File: config.mk
export PLATFORM = asap7
export DESIGN_NAME = gf_cmul_stream
export DESIGN_NICKNAME = d
export VERILOG_FILES = /design/src/rtl/gf_cmul_stream.sv
export SDC_FILE = /design/constraint.sdc
export NUM_CORES = 1
export LEC_CHECK = 0
export CAP_MARGIN = 20
export CORE_UTILIZATION = 59
export CORNER = BC
export CTS_CLUSTER_DIAMETER = 8
export DETAILED_ROUTE_END_ITERATION = 10
export DONT_BUFFER_PORTS = 1
export GPL_ROUTABILITY_DRIVEN = 0
export HOLD_SLACK_MARGIN = 12.0
export PLACE_DENSITY = 0.91
export SLEW_MARGIN = 20
export SYNTH_ARGS = -nofsm -noshare
export SYNTH_HDL_FRONTEND = slang
export SYNTH_SLANG_ARGS = --single-unit
File: constraint.sdc
# times in ps, capacitances in fF
create_clock -name clk -period 600 [get_ports clk]
set_clock_uncertainty 10 [all_clocks]
set_input_delay 120 -clock clk [delete_from_list [all_inputs] [get_ports clk]]
set_output_delay 120 -clock clk [all_outputs]
set_load 1 [all_outputs]
File: src/rtl/gf_cmul_stream.sv
// Streaming GF(2^8) constant multiplier for AES (Inv)MixColumns lanes.
// Every byte of a beat is scaled by one per-beat coefficient, then delayed through a stallable pipeline.
module gf_cmul_stream #(
    parameter int NBYTES = 16,
    parameter int STAGES = 2,
    parameter int CNT_W  = 16
) (
    input  logic                  clk,
    input  logic                  rst,
    input  logic                  in_valid,
    output logic                  in_ready,
    input  logic [2:0]            in_mode,
    input  logic [0:8*NBYTES-1]   in_data,
    output logic                  out_valid,
    input  logic                  out_ready,
    output logic [0:8*NBYTES-1]   out_data,
    output logic [2:0]            out_mode,
    output logic                  out_err,
    output logic [CNT_W-1:0]      done_cnt
);

    localparam int W = 8 * NBYTES;

    function automatic logic [7:0] xt(input logic [7:0] b);
        return {b[6:0], 1'b0} ^ (b[7] ? 8'h1b : 8'h00);
    endfunction

    function automatic logic [7:0] cmul(input logic [7:0] b, input logic [2:0] mode);
        logic [7:0] x2, x4, x8;
        x2 = xt(b);
        x4 = xt(x2);
        x8 = xt(x4);
        case (mode)
            3'd1:    return x2;
            3'd2:    return x2 ^ b;
            3'd3:    return x8 ^ b;
            3'd4:    return x8 ^ x2 ^ b;
            3'd5:    return x8 ^ x4 ^ b;
            3'd6:    return x8 ^ x4 ^ x2;
            default: return b;   // coefficient 01, also used for the reserved mode
        endcase
    endfunction

    logic [0:W-1]        product;
    logic [0:W-1]        stg_data [STAGES];
    logic [2:0]          stg_mode [STAGES];
    logic [STAGES-1:0]   stg_valid;
    logic [STAGES-1:0]   stg_err;
    logic                en;

    // Byte k occupies ascending bits [8k:8k+7], so the part-select lands MSB-first in an [7:0] byte.
    always_comb begin
        product = '0;
        for (int k = 0; k < NBYTES; k++) begin
            product[8*k +: 8] = cmul(in_data[8*k +: 8], in_mode);
        end
    end

    // One global enable: the whole pipe advances or freezes together, so bubbles are never collapsed.
    assign en       = !out_valid || out_ready;
    assign in_ready = en;

    // NOTE: every stage is reset, not just the valid bits, because out_data/out_mode/out_err
    // must read 0 in reset and the pipe is shallow enough that this costs little.
    always_ff @(posedge clk or posedge rst) begin
        if (rst) begin
            stg_valid <= '0;
            stg_err   <= '0;
            for (int s = 0; s < STAGES; s++) begin
                stg_data[s] <= '0;
                stg_mode[s] <= '0;
            end
        end else if (en) begin
            // NOTE: non-blocking assignments make every stage read its predecessor's old value,
            // so the loop order below does not matter.
            stg_valid[0] <= in_valid;
            if (in_valid) begin
                stg_data[0] <= product;
                stg_mode[0] <= in_mode;
                stg_err[0]  <= (in_mode == 3'd7);
            end
            for (int s = 1; s < STAGES; s++) begin
                stg_valid[s] <= stg_valid[s-1];
                stg_data[s]  <= stg_data[s-1];
                stg_mode[s]  <= stg_mode[s-1];
                stg_err[s]   <= stg_err[s-1];
            end
        end
    end

    assign out_valid = stg_valid[STAGES-1];
    assign out_data  = stg_data[STAGES-1];
    assign out_mode  = stg_mode[STAGES-1];
    assign out_err   = stg_err[STAGES-1];

    always_ff @(posedge clk or posedge rst) begin
        if (rst) begin
            done_cnt <= '0;
        end else if (out_valid && out_ready) begin
            done_cnt <= done_cnt + 1'b1;
        end
    end

endmodule

File: asap7_excerpts/config.mk
# Excerpt of asap7/config.mk
# A value set with ?= is a default, which the design's own settings replace.
export DONT_USE_CELLS          = *x1p*_ASAP7* *xp*_ASAP7*
export DONT_USE_CELLS          += SDF* ICG*
export PLACE_DENSITY ?= 0.60
export MIN_ROUTING_LAYER       ?= M2
export MIN_CLK_ROUTING_LAYER   ?= M4
export MAX_ROUTING_LAYER       ?= M7
File: asap7_excerpts/tech.lef
# Excerpt of asap7/lef/asap7_tech_1x_201209.lef
LAYER M2
  TYPE ROUTING ;
  DIRECTION HORIZONTAL ;
  WIDTH 0.018 ;
  PITCH 0.045 0.036 ;
END M2
LAYER M3
  TYPE ROUTING ;
  DIRECTION VERTICAL ;
  PITCH 0.036 ;
  WIDTH 0.018 ;
END M3
LAYER M4
  TYPE ROUTING ;
  DIRECTION HORIZONTAL ;
  PITCH 0.048 ;
  WIDTH 0.024 ;
END M4
LAYER M5
  TYPE ROUTING ;
  DIRECTION VERTICAL ;
  PITCH 0.048 ;
  WIDTH 0.024 ;
END M5
LAYER M6
  TYPE ROUTING ;
  DIRECTION HORIZONTAL ;
  PITCH 0.064 ;
  WIDTH 0.032 ;
END M6
LAYER M7
  TYPE ROUTING ;
  DIRECTION VERTICAL ;
  PITCH 0.064 ;
  WIDTH 0.032 ;
  TYPE ROUTING ;
  DIRECTION VERTICAL ;
END M7
# Excerpt of asap7/lef/asap7sc7p5t_28_R_1x_220121a.lef
SITE asap7sc7p5t
  CLASS CORE ;
  SIZE 0.054 BY 0.270 ;
END asap7sc7p5t
File: asap7_excerpts/setRC.tcl
# Excerpt of asap7/setRC.tcl
# kohm/um and fF/um, for estimates until the routed wires are extracted.
set_layer_rc -layer M2 -resistance 4.62311E-02 -capacitance 1.84542E-01
set_layer_rc -layer M3 -resistance 3.63251E-02 -capacitance 1.53955E-01
set_layer_rc -layer M4 -resistance 2.03083E-02 -capacitance 1.89434E-01
set_layer_rc -layer M5 -resistance 1.93005E-02 -capacitance 1.71593E-01
set_layer_rc -layer M6 -resistance 1.18619E-02 -capacitance 1.76146E-01
set_layer_rc -layer M7 -resistance 1.25311E-02 -capacitance 1.47030E-01
set_wire_rc -signal -resistance 3.23151E-02 -capacitance 1.73323E-01
set_wire_rc -clock -resistance 5.13971E-02 -capacitance 1.44549E-01
File: asap7_excerpts/cells.lib
/* Parts of the Liberty data used for synthesis and timing (excerpt, values as in the source). It
   holds, for a selection of cell families, the type with the most total area after synthesis (run
   1). Some cells of the worst setup path after synthesis (run 1) are included. Some of that path's
   arcs have their delay table, with only the index points near the path's slews and loads. The
   other tables are samples, cut to their first index points. Units and nominal conditions, the same
   in each file, are given once. Other cells, attributes and tables are omitted. */
/* asap7/lib/NLDM/asap7sc7p5t_INVBUF_RVT_FF_nldm_220122.lib.gz */
library (asap7sc7p5t_INVBUF_RVT_FF_nldm_211120) {
  delay_model : table_lookup;
  capacitive_load_unit (1,ff);
  leakage_power_unit : "1pW";
  time_unit : "1ps";
  voltage_unit : "1V";
  nom_temperature : 0;
  nom_voltage : 0.77;
  operating_conditions (PVT_0P77V_0C) {
    process : 1;
    temperature : 0;
    voltage : 0.77;
  }
  lu_table_template (delay_template_7x7_x1) {
    variable_1 : input_net_transition;
    variable_2 : total_output_net_capacitance;
  }
  cell (BUFx2_ASAP7_75t_R) {
    area : 0.0729;
    leakage_power () {
      value : 86.9786;
    }
    pin (Y) {
      direction : output;
      function : "A";
      max_capacitance : 92.16;
      timing () {
        related_pin : "A";
        timing_sense : positive_unate;
        timing_type : combinational;
        cell_rise (delay_template_7x7_x1) {
          index_1 ("10, 20, 40");
          index_2 ("2.88, 5.76, 11.52");
          values ( \
            "16.6819, 20.7855, 28.5441", \
            "19.4002, 23.4934, 31.2509", \
            "23.184, 27.2907, 35.1222" \
          );
        }
      }
    }
    pin (A) {
      direction : input;
      capacitance : 0.577042;
      rise_capacitance : 0.577042;
      fall_capacitance : 0.576706;
    }
  }
  cell (INVx1_ASAP7_75t_R) {
    area : 0.04374;
    pin (Y) {
      direction : output;
      function : "!A";
      max_capacitance : 46.08;
      timing () {
        related_pin : "A";
        timing_sense : negative_unate;
        timing_type : combinational;
        cell_rise (delay_template_7x7_x1) {
          index_1 ("10, 20, 40");
          index_2 ("1.44, 2.88");
          values ( \
            "8.77241, 12.5882", \
            "11.5546, 16.0743", \
            "15.3862, 21.4407" \
          );
        }
      }
    }
    pin (A) {
      direction : input;
      capacitance : 0.683716;
      rise_capacitance : 0.683678;
      fall_capacitance : 0.683716;
    }
  }
}
/* asap7/lib/NLDM/asap7sc7p5t_SIMPLE_RVT_FF_nldm_211120.lib.gz */
library (asap7sc7p5t_SIMPLE_RVT_FF_nldm_250407) {
  lu_table_template (delay_template_7x7) {
    variable_1 : input_net_transition;
    variable_2 : total_output_net_capacitance;
  }
  power_lut_template (power_template_7x7) {
    variable_1 : input_transition_time;
    variable_2 : total_output_net_capacitance;
  }
  cell (NOR2x1_ASAP7_75t_R) {
    area : 0.08748;
    pin (Y) {
      direction : output;
      function : "(!A * !B)";
      max_capacitance : 46.08;
      timing () {
        related_pin : "B";
        timing_sense : negative_unate;
        timing_type : combinational;
        cell_fall (delay_template_7x7) {
          index_1 ("5, 10");
          index_2 ("2.88, 5.76, 11.52");
          values ( \
            "11.061, 17.8188, 31.1867", \
            "12.5792, 19.3799, 32.7821" \
          );
        }
      }
    }
    pin (A) {
      direction : input;
      capacitance : 1.08944;
      rise_capacitance : 1.05275;
      fall_capacitance : 1.08944;
    }
    pin (B) {
      direction : input;
      capacitance : 1.10419;
      rise_capacitance : 1.10419;
      fall_capacitance : 1.10223;
    }
  }
  cell (XNOR2x2_ASAP7_75t_R) {
    area : 0.16038;
    cell_leakage_power : 154.365;
    leakage_power () {
      value : 154.365;
    }
    pin (Y) {
      direction : output;
      function : "(A * B) + (!A * !B)";
      max_capacitance : 92.16;
      internal_power () {
        related_pin : "B";
        rise_power (power_template_7x7) {
          index_1 ("5, 10, 20");
          index_2 ("1.44, 2.88");
          values ( \
            "1.28126, 1.30148", \
            "1.26902, 1.28803", \
            "1.2616, 1.28099" \
          );
        }
      }
    }
    pin (A) {
      direction : input;
      capacitance : 1.08224;
      rise_capacitance : 1.07583;
      fall_capacitance : 1.08224;
    }
    pin (B) {
      direction : input;
      capacitance : 1.01434;
      rise_capacitance : 1.01434;
      fall_capacitance : 0.918217;
    }
  }
}
/* asap7/lib/NLDM/asap7sc7p5t_SEQ_RVT_FF_nldm_220123.lib */
library (asap7sc7p5t_SEQ_RVT_FF_nldm_220123) {
  power_lut_template (passive_power_template_7x1) {
    variable_1 : input_transition_time;
  }
  cell (DFFASRHQNx1_ASAP7_75t_R) {
    area : 0.37908;
    leakage_power () {
      value : 190.671;
    }
    pin (QN) {
      direction : output;
      function : "IQN";
      max_capacitance : 46.08;
    }
    pin (CLK) {
      direction : input;
      capacitance : 0.503152;
      rise_capacitance : 0.503152;
      fall_capacitance : 0.502958;
      internal_power () {
        when : "(!D * !RESETN * !SETN * !QN)";
        rise_power (passive_power_template_7x1) {
          index_1 ("5, 10, 20");
          values ( \
            "0.3345, 0.32966, 0.324972" \
          );
        }
      }
    }
    pin (D) {
      direction : input;
      capacitance : 0.623429;
      rise_capacitance : 0.623429;
      fall_capacitance : 0.620511;
    }
    pin (RESETN) {
      direction : input;
      capacitance : 0.802909;
      rise_capacitance : 0.802909;
      fall_capacitance : 0.800303;
    }
    pin (SETN) {
      direction : input;
      capacitance : 1.16446;
      rise_capacitance : 1.16211;
      fall_capacitance : 1.16446;
    }
    ff (IQN,IQNN) {
      clear : "!SETN";
      clocked_on : "CLK";
      next_state : "!D";
      preset : "!RESETN";
    }
  }
}
# Cells and area after synthesis (run 1), for the excerpt's cell types
[synth_cell_usage]
columns = ["cell_type", "n", "total_area_um2"]
rows = [
  ["DFFASRHQNx1", 282, 106.901],
  ["XNOR2x2", 370, 59.341],
  ["BUFx2", 433, 31.566],
  ["INVx1", 320, 13.997],
  ["NOR2x1", 11, 0.962],
  ["types not in the excerpt (31)", 1856, 204.149],
  ["all cells", 3272, 416.915],
]

# Cell delays on the worst setup path before layout (run 1)
# OpenSTA, ideal clock, no wires.
[synth_launch]
path_type = "in2out"
input_arrival_ps = 120.0
[synth_arcs]
columns = ["cell_type", "arc", "edge_in_out", "input_transition_ps", "fanout", "load_cap_fF", "cell_delay_ps"]
rows = [
  ["NOR2x1", "B to Y", "rise to fall", 0.0, 8, 4.72, 13.8],
  ["INVx1", "A to Y", "fall to rise", 30.7, 3, 2.23, 16.5],
  ["BUFx2", "A to Y", "rise to rise", 20.7, 10, 5.77, 23.6],
  ["BUFx2", "A to Y", "rise to rise", 20.2, 10, 6.00, 23.9],
  ["BUFx2", "A to Y", "rise to rise", 20.9, 10, 7.70, 26.3],
]
[synth_capture]
arrival_ps = 224.1
t_required_ps = 470.0
path_slack_ps = 245.9

==> results of run 1 <==
-- sequential cells by signal (all words and copies together), names as in the netlist --
signal / flops
stg_valid: 2
stg_mode: 3
stg_err: 2
out_data: 128
out_mode: 3
stg_data: 128
done_cnt: 16
-- cells by family (layout without fill, tap and decap cells) --
kind of cell	Yosys count	after routing	synth area share, %
buffers and inverters	777	414	11.44
AND/OR/NAND/NOR	710	710	15.91
flip-flops	282	282	25.64
XOR/XNOR	521	521	20.08
other	1	282	0.01049
AO/OA/AOI/OAI	981	981	26.91
-- worst paths after layout --
kind | from | to | slack (ps) | cells after the start
setup / recovery | in_mode[1] | stg_data[194]$_DFFE_PP0P_ | 194 | 8
hold / removal | rst | out_data[66]$_DFFE_PP0P_ | 24 | 1
setup reg to reg | stg_valid[1]$_DFFE_PP0P_ | stg_data[176]$_DFFE_PP0P_ | 238 | 8
hold reg to reg | stg_data[237]$_DFFE_PP0P_ | stg_data[237]$_DFFE_PP0P_ | 30 | 1
max in group asynchronous | rst | out_data[110]$_DFFE_PP0P_ | 399 | 3
min in group clk | stg_data[237]$_DFFE_PP0P_ | stg_data[237]$_DFFE_PP0P_ | 30 | 1
-- final cells by class --
class | count | area (sq um)
clock buffers | 27 | 8.223
repair buffers | 43 | 5.278
flip-flops and latches | 282 | 106.9
multi-input cells | 2212 | 262.7
tie cells | 282 | 12.33
clock inverters | 23 | 6.430
inverters | 321 | 14.17
fillers | 3484 | 278.4
well taps | 246 | 7.173
-- metal layers --
metal	track usage (%)	part of all wire (%)	vias up	wire, um
M7	0.05424	0.039	-	4
M6	0	0.0097	4	1
M5	3.617	4.3	8	449
M4	5.401	19	358	2014
M3	28.47	46	3266	4780
M2	33.61	30	16120	3092
M1	-	-	10450	-
-- power by group through the flow --
stage / Clock, uW / Combinational, uW / Sequential, uW
after CTS: 872 / 1250 / 1010
after global placement: 0 / 1230 / 1020
after detailed placement: 0 / 1240 / 1030
final: 870 / 1260 / 1010
after global routing: 899 / 1300 / 1020
after floorplan: 0 / 1290 / 1010
-- through the flow --
stage          std cells  hold WS, ps  utilization, %
2_1_floorplan       3553        28.20               -
3_3_place_gp        3383        29.48           58.11
3_5_place_dp        3384        29.98           58.14
4_1_cts             3434        30.16           60.23
5_1_grt             3436        21.01           60.32
6_report            3436        24.39           60.32
-- placed cells by master, fill, tap and decap left out, drive strengths merged, types with 7 or more instances in the layout --
cell type and instances:
XNOR2 382, INV 330, DFFASRHQN 282, TIEHI 282, NAND2 282, AO21 278
OA21 245, AO221 184, AND2 148, XOR2 139, AND3 92, BUF 70
OR3 66, OAI21 51, AOI21 42, OA211 42, NOR3 41, OAI22 40
AO22 39, AND4 30, OR4 19, AOI22 19, AOI211 17, OR5 14
CKINVDC 14, AO32 12, NOR2 11, OR2 7
==> qor.yml, run 1 <==
drt_pre_antenna_iters: 5
synth_ff_type: "DFFASRHQNx1"
dr_total_vias: 30200
pre_cts_ws_ps: 151.8
grt_overflow_total: 0
dp_hpwl_um: 6753
hold_class: "in -> async"
cts_sinks: 282
status: "finished, final reports clean"
area_delta_synth_final_pct: 1.500
synth_seq_cells: 282
io_buffers: 0
synth.distinct_cells: 36
ios: 285
finalSetupViolCount: 0
post-route-period-util_pct: 67.75
relSlewSlack_pct: 32.69
syn_area_sq_um: 416.9
cp.buffers_inverters: 2
cts_made_buffers: 27
setup-tns-final_ps: 0
postSynthCellCount: 3272
cpLargestDelayFamily: "simple AND/OR/NAND/NOR gates"
drt_iter0_markers: 945
fmaxAchievable_mhz: 2460
cts_resized: 0
min_period_ps: 406.5
powerDensity_mw_per_mm2: 7416
crit_chain: "INVx1, OR3x2, BUFx6f, AND2x2, AO21x1, XNOR2x2, AO221x1, OA31x2"
final_area_sq_um: 423.2
layout-drive-gt1-share_pct: 33.61
post_cts.repair.setup_buffers: 0
p_sw_share_pct: 35.21
cts_max_path_buffers: 3
synthTopCellsByArea: "DFFASRHQNx1 (26%), XNOR2x2 (14%), BUFx2 (7.6%), AO221x1 (6.4%), OA21x2 (6.0%)"
end_kind: "register"
placed_area_sq_um: 407.9
ys_seq_area_share_pct: 25.64
clkTransAtPathRegs_ps: 13
syn_area_per_cell_sq_um: 0.1274
die_area_sq_um: 816.9
peakVddDrop_mv: 3.168
wl_um: 10340
hold_viol_final: 0
p_comb_share_pct: 40.1
cpPeakStageDelay_ps: 73
worst_setup_path_start_kind: "primary input"
grt_pass1_wl_um: 15150
tightest_slew_ps: 215.4
antennaDiodeCount: 0
yosysWarnings: 1
yosysMostFrequentCell: "BUFx2"
postCtsHoldBufs: 0
p_int_uw: 2033
ant_nets: 0
worst-setup-path-type: "in -> reg"
drc: 0
slew_violations: 0
cap_violations: 0
insertion_delay_ps: 79
htreeDepth: 1
rsz0062_at_grt: "no"
cp_max_fo: 56
rows: 98
pwr-share-clk_pct: 27.7
required_ps: 650
num-nets-final: 3304
core-area_sq_um: 701.6
grt_pass1_vias: 25690
track_usage_pct: 14.48
seqPwrFrac_pct: 32.2
synth_common_cells: "BUFx2 (433), XNOR2x2 (370), INVx1 (320)"
total_power_uw: 3138
setup_ws_ps: 193.5
switching_power_uw: 1105
via_per_inst: 8.790
wire_per_inst_um: 3.010
cts_tree: "done"
root_buffer: "BUFx8"
initial_core_util_pct: 59.43
synth_top_cell_area_share_pct: 25.64
die_y_um: 28.58
async_reset_ff_share_pct: 100.0
arrival_ps: 456
fp.dieW_um: 28.58
p_leak_uw: 0.2459
yosys.area.top_type: "DFFASRHQNx1"
cp_slowest_cell: "OR3x2"
grt_max_degree: 107
(Power assumes the default switching activity.)
==> inputs of run 2 (changes only) <==
clock period = 355 ps   (was 600 ps; I/O delays follow)
==> run 2 against run 1 <==
Effect of this change: total power rose by 71%; combinational power rose by 75%; hold slack got worse by 11 ps; core utilization rose by 2.1 points; global-route usage rose by 1.0 points; final cell count rose by 5.6%; critical path type is now reg -> out; critical endpoint is now in_ready; largest cell class unchanged; highest routed layer is now M6.
==> qor.yml, run 2 (synthesized netlist as in run 1, its figures left out) <==
rsz0062_at_grt: "no"
grt_pass1_vias: 27220  # +6.0%
track_usage_pct: 15.51  # +1.0 points
post_cts.repair.setup_buffers: 0  # unchanged
reg2reg_depth: 8  # unchanged
hold_viol_final: 0  # unchanged
ant_nets: 0  # unchanged
finalSetupViolCount: 0  # unchanged
postCtsHoldBufs: 144  # +144
pwr-share-clk_pct: 26.9  # -0.8 points
seqPwrFrac_pct: 31.8  # -0.4 points
worst-setup-path-type: "reg -> out"
cts_sinks: 282  # unchanged
required_ps: 274  # -376 ps
final_core_utilization_pct: 62.47  # +2.1 points
post-route-period-util_pct: 94.16
insertion_delay_ps: 78  # about the same
powerDensity_mw_per_mm2: 12230  # +65%
slew_violations: 0  # unchanged
drt_iter0_markers: 1067  # +13%
rows: 98  # unchanged
cts_tree: "done"
worst_setup_path_start_kind: "register"
cts_resized: 0  # unchanged
final_common_cell: "XNOR2x2"
end_kind: "primary output"
final_cell_mix: "XNOR2x2 (370), INVx1 (317), DFFASRHQNx1 (282), TIEHIx1 (282)"
setup-tns-final_ps: 0  # unchanged
cts_made_buffers: 27  # unchanged
cp_max_fo: 81  # +45%
num-nets-final: 3497  # +5.8%
peakVddDrop_mv: 7.040  # +120%
hold_class: "in -> reg"
wire_per_inst_um: 3.040  # +1.0%
hold-worst-slack_ps: 13.37  # -11.02 ps
min_delay_path_depth: 3
grt_max_degree: 82  # -23%
core-area_sq_um: 701.6  # unchanged
grt_overflow_total: 0  # unchanged
grt_pass1_wl_um: 16190  # +6.9%
p_sw_share_pct: 34.51  # -0.70 points
fp.dieW_um: 28.58  # unchanged
io_buffers: 0  # unchanged
cts_max_path_buffers: 3  # unchanged
antennaDiodeCount: 0  # unchanged
p_leak_uw: 0.2579  # +4.9%
p_comb_share_pct: 41.3  # +1.2 points
dr_total_vias: 31920  # +5.7%
clkTransAtPathRegs_ps: 17  # +4 ps
relSlewSlack_pct: 38.54  # +5.9 points
placed_area_sq_um: 413.0  # +1.3%
cap_violations: 0  # unchanged
initial_core_util_pct: 59.43  # unchanged
root_buffer: "BUFx8"
final_area_sq_um: 438.2  # +3.6%
drt_pre_antenna_iters: 4  # -1
fmaxAchievable_mhz: 2992
die_y_um: 28.58  # unchanged
wl_um: 11030  # +6.7%
die_area_sq_um: 816.9  # unchanged
switching_power_uw: 1850  # +67%
min_period_ps: 334.3
layout-drive-gt1-share_pct: 37.37  # +3.8 points
arrival_ps: 253  # -203 ps
drc: 0  # unchanged
tightest_slew_ps: 196.7  # -18.74 ps
htreeDepth: 1  # unchanged
dp_hpwl_um: 7151  # +5.9%
status: "finished, final reports clean"
p_int_uw: 3511  # +73%
area_delta_synth_final_pct: 5.116
via_per_inst: 8.798  # about the same
ios: 285  # unchanged
total_power_uw: 5361  # +71%
run 2: cell count changes in the layout (fill, tap and decap cells not counted), moves of 2 or more:
| cell | previous run | this run |
|---|---|---|
| BUFx3 | 24 | 47 |
| CKINVDCx16 | 4 | 2 |
| BUFx6f | 16 | 39 |
| BUFx2 | 0 | 150 |
| BUFx16f | 26 | 24 |
| INVx5 | 6 | 2 |
| CKINVDCx6p67 | 1 | 3 |
| CKINVDCx11 | 0 | 3 |
| BUFx12 | 0 | 3 |
| CKINVDCx14 | 4 | 1 |
| CKINVDCx10 | 2 | 0 |
run 2: power groups by stage:
stage	registers [uW]	clock network (uW)	logic [uW]
2_1_floorplan	1720	0	2180
5_1_grt	1720	1490	2290
3_5_place_dp	1730	0	2130
4_1_cts	1710	1440	2200
6_report	1710	1440	2210
3_3_place_gp	1720	0	2110
run 2: layout make-up:
class	instances	area, sq um
inverter	321	14.17
fill	3301	263.3
sequential	282	106.9
multi-input combinational	2212	262.7
tie	282	12.33
clock inverter	19	5.351
timing repair buffer	236	20.73
tap	246	7.173
clock buffer	30	8.923
run 2: metal layers:
metal / wire length, um / global-route usage [%] / vias to the layer above
M1: - / - / 10830
M2: 3252 / 35.15 / 17280
M3: 5162 / 30.75 / 3428
M4: 2178 / 6.659 / 379
M5: 433 / 3.583 / 2
M6: 2 / 0 / 0
M7: 0 / 0 / -
run 2: critical path, cell delays in order (launching register included):
cell	delay, ps
DFFASRHQNx1	53
NOR2x2	20
INVx3	21
BUFx6f	38
run 2: worst paths after layout:
check | start | end | slack [ps]
worst max-delay path | stg_valid[1]$_DFFE_PP0P_ | in_ready | 21
worst min-delay path | in_data[16] | stg_data[232]$_DFFE_PP0P_ | 13
worst max register to register | stg_valid[1]$_DFFE_PP0P_ | stg_data[192]$_DFFE_PP0P_ | 46
worst min register to register | stg_valid[0]$_DFFE_PP0P_ | stg_valid[1]$_DFFE_PP0P_ | 27
max in group asynchronous | rst | stg_data[159]$_DFFE_PP0P_ | 206
min in group asynchronous | rst | out_data[81]$_DFFE_PP0P_ | 29
run 2: per-stage QoR:
step	setup WS, ps	instances
6_report	20.74	3628
5_1_grt	10.66	3628
4_1_cts	20.27	3622
3_5_place_dp	25.27	3429
3_3_place_gp	32.04	3429
2_1_floorplan	9.062	3553
